`src/rtl/idct_row_engine.sv`:
```
// 8-point 1-D inverse DCT, coefficients in serially, samples out serially.
// Eight parallel MAC lanes feed a separate output buffer so blocks overlap.
module idct_row_engine #(
  parameter int DATA_WIDTH = 12,
  parameter int COE_WIDTH  = 10
) (
  input  logic                         clk,
  input  logic                         rst_n,
  input  logic signed [DATA_WIDTH-1:0] in_data,
  input  logic                         in_valid,
  output logic                         in_ready,
  output logic signed [DATA_WIDTH-1:0] out_data,
  output logic                         out_valid,
  input  logic                         out_ready
);

  localparam int ACC_W  = DATA_WIDTH + COE_WIDTH + 3;
  localparam int PROD_W = DATA_WIDTH + COE_WIDTH;
  localparam logic signed [ACC_W-1:0] SAT_MAX = ACC_W'((1 << (DATA_WIDTH - 1)) - 1);
  localparam logic signed [ACC_W-1:0] SAT_MIN = ~SAT_MAX;

  // cos(m*pi/16) in Q16 for m = 0..8
  function automatic int unsigned cos_q16(input int unsigned m);
    int unsigned c;
    case (m)
      0:       c = 65536;
      1:       c = 64277;
      2:       c = 60547;
      3:       c = 54491;
      4:       c = 46341;
      5:       c = 36410;
      6:       c = 25080;
      7:       c = 12785;
      default: c = 0;
    endcase
    return c;
  endfunction

  // Angle folded into the first quadrant; the k=0 weight 0.5/sqrt(2) equals 0.5*cos(pi/4).
  function automatic logic [64*COE_WIDTH-1:0] gen_coef();
    logic [64*COE_WIDTH-1:0]      t;
    logic signed [COE_WIDTH-1:0]  w;
    int unsigned                  m;
    int unsigned                  mag;
    logic                         neg;
    t = '0;
    for (int unsigned n = 0; n < 8; n++) begin
      for (int unsigned k = 0; k < 8; k++) begin
        neg = 1'b0;
        if (k == 0) begin
          m = 4;
        end else begin
          m = ((2 * n + 1) * k) % 32;
          if (m > 16) m = 32 - m;
          if (m > 8) begin
            m   = 16 - m;
            neg = 1'b1;
          end
        end
        mag = (cos_q16(m) + (32'd1 << (17 - COE_WIDTH))) >> (18 - COE_WIDTH);
        w   = COE_WIDTH'(mag);
        if (neg) w = -w;
        t[(n * 8 + k) * COE_WIDTH +: COE_WIDTH] = w;
      end
    end
    return t;
  endfunction

  localparam logic [64*COE_WIDTH-1:0] COEF = gen_coef();

  typedef enum logic {EMPTY, DRAIN} state_t;

  state_t                        r_state;
  logic [2:0]                    r_in_cnt;
  logic [2:0]                    r_out_cnt;
  logic signed [ACC_W-1:0]       r_acc      [8];
  logic signed [DATA_WIDTH-1:0]  r_buf      [8];
  logic signed [DATA_WIDTH-1:0]  r_out_data;
  logic                          r_out_valid;

  logic signed [COE_WIDTH-1:0]   w_coef     [8];
  logic signed [PROD_W-1:0]      w_prod     [8];
  logic signed [ACC_W-1:0]       w_acc_next [8];
  logic signed [ACC_W-1:0]       w_rnd      [8];
  logic signed [DATA_WIDTH-1:0]  w_res      [8];
  logic                          w_in_fire;
  logic                          w_out_fire;
  logic                          w_load;

  assign in_ready   = !(r_in_cnt == 3'd7 && r_state == DRAIN && !(r_out_cnt == 3'd7 && out_ready));
  assign w_in_fire  = in_valid && in_ready;
  assign w_out_fire = r_out_valid && out_ready;
  assign w_load     = w_in_fire && (r_in_cnt == 3'd7);
  assign out_data   = r_out_data;
  assign out_valid  = r_out_valid;

  always_comb begin
    for (int unsigned n = 0; n < 8; n++) begin
      w_coef[n]     = COEF[(n * 8 + 32'(r_in_cnt)) * COE_WIDTH +: COE_WIDTH];
      w_prod[n]     = PROD_W'(in_data) * PROD_W'(w_coef[n]);
      w_acc_next[n] = ((r_in_cnt == 3'd0) ? '0 : r_acc[n]) + ACC_W'(w_prod[n]);
      w_rnd[n]      = (w_acc_next[n] + ACC_W'(1 << (COE_WIDTH - 2))) >>> (COE_WIDTH - 1);
      if (w_rnd[n] > SAT_MAX)      w_res[n] = DATA_WIDTH'(SAT_MAX);
      else if (w_rnd[n] < SAT_MIN) w_res[n] = DATA_WIDTH'(SAT_MIN);
      else                         w_res[n] = DATA_WIDTH'(w_rnd[n]);
    end
  end

  always_ff @(posedge clk) begin
    if (!rst_n) begin
      r_in_cnt <= '0;
      for (int unsigned n = 0; n < 8; n++) r_acc[n] <= '0;
    end else if (w_in_fire) begin
      r_in_cnt <= r_in_cnt + 3'd1;
      for (int unsigned n = 0; n < 8; n++) r_acc[n] <= w_acc_next[n];
    end
  end

  // A completing block may only load alongside the final drain transfer, so load wins.
  always_ff @(posedge clk) begin
    if (!rst_n) begin
      r_state     <= EMPTY;
      r_out_cnt   <= '0;
      r_out_data  <= '0;
      r_out_valid <= 1'b0;
      for (int unsigned n = 0; n < 8; n++) r_buf[n] <= '0;
    end else if (w_load) begin
      r_state     <= DRAIN;
      r_out_cnt   <= '0;
      r_buf       <= w_res;
      r_out_data  <= w_res[0];
      r_out_valid <= 1'b1;
    end else if (w_out_fire) begin
      if (r_out_cnt == 3'd7) begin
        r_state     <= EMPTY;
        r_out_cnt   <= '0;
        r_out_data  <= '0;
        r_out_valid <= 1'b0;
      end else begin
        r_out_cnt  <= r_out_cnt + 3'd1;
        r_out_data <= r_buf[r_out_cnt + 3'd1];
      end
    end
  end

endmodule

```
`config.mk`:
```
export PLATFORM = asap7
export DESIGN_NAME = idct_row_engine
export DESIGN_NICKNAME = d
export VERILOG_FILES = /design/src/rtl/idct_row_engine.sv
export SDC_FILE = /design/constraint.sdc
export NUM_CORES = 2
export LEC_CHECK = 0
export ABC_CLOCK_PERIOD_IN_PS = 6720
export CORE_ASPECT_RATIO = 2
export CORE_MARGIN = 1
export CORE_UTILIZATION = 50
export CORNER = WC
export CTS_CLUSTER_DIAMETER = 40
export DETAILED_ROUTE_END_ITERATION = 8
export DONT_BUFFER_PORTS = 1
export MAX_ROUTING_LAYER = M5
export PLACE_DENSITY = 0.68
export SYNTH_ARGS = -nofsm -noshare
export SYNTH_HDL_FRONTEND = slang
export SYNTH_SLANG_ARGS = --single-unit
```
`constraint.sdc`:
```
# times in ps, capacitances in fF
create_clock -name clk -period 6720 [get_ports clk]
set_clock_uncertainty 20 [all_clocks]
set_input_delay 1344 -clock clk [delete_from_list [all_inputs] [get_ports clk]]
set_output_delay 1344 -clock clk [all_outputs]
set_load 0.5 [all_outputs]
```
==> results.toml <==
[outcome]
status = "finished, final reports clean"

[sta]
finalHoldViolCount = 0
finalSetupViolCount = 0
post-route-min-period_ps = 3201
post-route-period-util = 0.476
finalMaxSlewViolations = 0
fin_tns_setup_ps = 0
rsz0062_at_grt = "false"
fmax_mhz = 312
slew_headroom = 0.0210
tightest_slew_ps = 313

[synth]
synthXorXnorAreaFrac = 0.161
synth_cell_type_count = 50
avgSynthCellArea_um2 = 0.115
ys.flop_type = "DFFHQNx1"
synth_nets = 9095
synth-seq-cells = 373
synth_comb_area_leader = "simple AND/OR/NAND/NOR gates"
yosysSeqAreaShare = 0.112
synth_area_um2 = 968
synth_compound_area_frac = 0.204
yosys.area_share.adder = 0.170
netlist_instances = 8388
async_flop_share = 0
synthSimpleGateAreaFrac = 0.249
yosys_warnings = 1

[worst_setup_path]
rr_worst_depth = 36
worstPathMaxFanout = 75
cpPeakStageDelay_ps = 148
cp.depth = 31
worst-setup-path-type = "input pin to flop"
r2r_start = "w_coef[42]"
critical_path_buf_inv_count = 2
crit_path_start = "in_data[3]"
critPathTopFamily = "compound AO/OA/AOI/OAI gates"
path_common_cell = "FAx1"
arrival_ps = 3284
cp-end-kind = "flop"
start_kind = "input pin"
cpMaxStageDelayCell = "FAx1"
required_ps = 6803

[clock_tree]
cts_tree = "done"
htreeDepth = 1
cts_hold_buf = 0
clock-sinks = 373
cts_made_buffers = 24
postCtsSetupBuffers = 0
ctsResizeCount = 0
clock_latency_ps = 125
ctsRootBufferMaster = "BUFx16f"
clkSlewWorstSetupHoldPaths_ps = 22
clockBufferDepth = 3

[global_route]
grt_overflow_total = 0
grt_pass1_vias = 62400
grt_max_degree = 176
grtUsageTotal = 0.173
grt_first_pass_wirelength_um = 35700

[drt]
wl_m3_um = 12300
drc = 0
num_vias = 68700
wl_m4_um = 2740
avgRoutedWirePerCell_um = 2.82
first_iter_violations = 1812
antenna_left = 0
wl_um = 24000
dr.pass1.iters = 5
wl_m2_um = 8010
viasPerCell = 8.09

[final_layout]
final_cell_mix = "1,278 x INVx1, 885 x AND2x2, 707 x XNOR2x2"
multi_input_area_um2 = 759
fillerInstances = 10300
diodes = 0
syn2layout_area_growth_pct = -0.712
final_common_cell = "INVx1"
seq_area_um2 = 109
layout-drive-gt1-share = 0.395
final_area_um2 = 961
nNetsFinal = 8604

[hold_path]
hold_depth = 1
min_from = "r_acc[1][82]"
hold_path_class = "flop to flop"

[flow_run]
drv_cap = 0

[floorplanning]
core_region_area_um2 = 1930
rows = 230
start_util = 0.502
die_h_um = 64.2
io_pins = 30
die_w_um = 33.1
die_area_um2 = 2130

[placed_design]
place_area_um2 = 947
post-dp-hpwl_um = 18500
gp_congestion = 0.695
numPortBuffers = 0
-- cell usage after synthesis (44+ instances only) --
master	n	area (µm²)
DFFHQNx1	373	109
OAI21x1	96	11.2
AO221x1	65	9.48
AND3x1	202	17.7
AO21x1	372	32.5
AOI21x1	84	9.80
OR2x2	223	19.5
OAI22x1	71	10.4
OA211x2	292	34.1
AO22x1	58	7.61
OA21x2	287	29.3
AO32x1	64	7.46
OR3x1	213	18.6
MAJx2	182	23.9
OR4x1	86	8.78
OA22x2	44	6.42
XOR2x2	261	41.9
AND4x1	63	6.43
BUFx2	569	41.5
NOR2x1	415	36.3
FAx1	691	141
NAND2x1	461	40.3
INVx1	1281	56.0
XNOR2x2	707	113
AND2x2	885	77.4
-- worst register-to-register path, delay by kind of cell (launching register included) --
family	cells	stage delay, ps
compound gates	16	835
fa+ha+maj	6	486
simple gates	6	250
xor+xnor	4	219
flops	1	123
buf+inv	4	183
-- cell type report --
class | instances | share of cell area
Clock buffer | 31 | 0.0118
Multi-Input combinational cell | 6139 | 0.790
Tap cell | 576 | 0.0175
Inverter | 1283 | 0.0585
Clock inverter | 12 | 0.00241
Timing Repair Buffer | 76 | 0.00660
Sequential cell | 373 | 0.113
-- state kept, by name, indices dropped and copies added (netlist names) --
name	flops
w_coef	66
r_buf	88
r_out_cnt	3
r_acc	200
out_data	12
r_in_cnt	3
out_valid	1
-- worst paths after layout --
| check | to | slack (ps) |
|---|---|---|
| max | r_buf[50] | 3519 |
| min | r_acc[1][82] | 56 |
| max reg2reg | r_buf[50] | 4587 |
| min reg2reg | r_acc[1][82] | 56 |
-- logic make-up (layout without fill, tap and decap cells) --
logic type	Yosys count	in the layout
AO/OA/AOI/OAI	1635	1635
flip-flops	373	373
adder cells (fa/ha/maj)	873	873
XOR/XNOR	969	969
buffers and inverters	1876	1402
AND/OR/NAND/NOR	2662	2662
-- through the flow --
step	worst slack [ps]	std cells	hold WS [ps]	utilization
6_report	3519	8490	55.7	0.498
5_1_grt	3483	8490	60.2	0.498
4_1_cts	3569	8490	56.1	0.498
3_5_place_dp	3436	8447	55.6	0.491
3_3_place_gp	3436	8447	54.9	0.491
2_1_floorplan	3299	8388	53.1	-
-- per-layer routing --
metal	vias to the layer above	track usage	share of wire
M5	0	0.0313	0.038
M1	24700	-	-
M4	315	0.0324	0.11
M2	39500	0.291	0.33
M7	-	-	0
M3	4152	0.288	0.51
M6	0	-	0
Power is left out: the tool's default activity adds up to more than one toggle a clock period on the data nets, which glitch-free logic cannot reach.
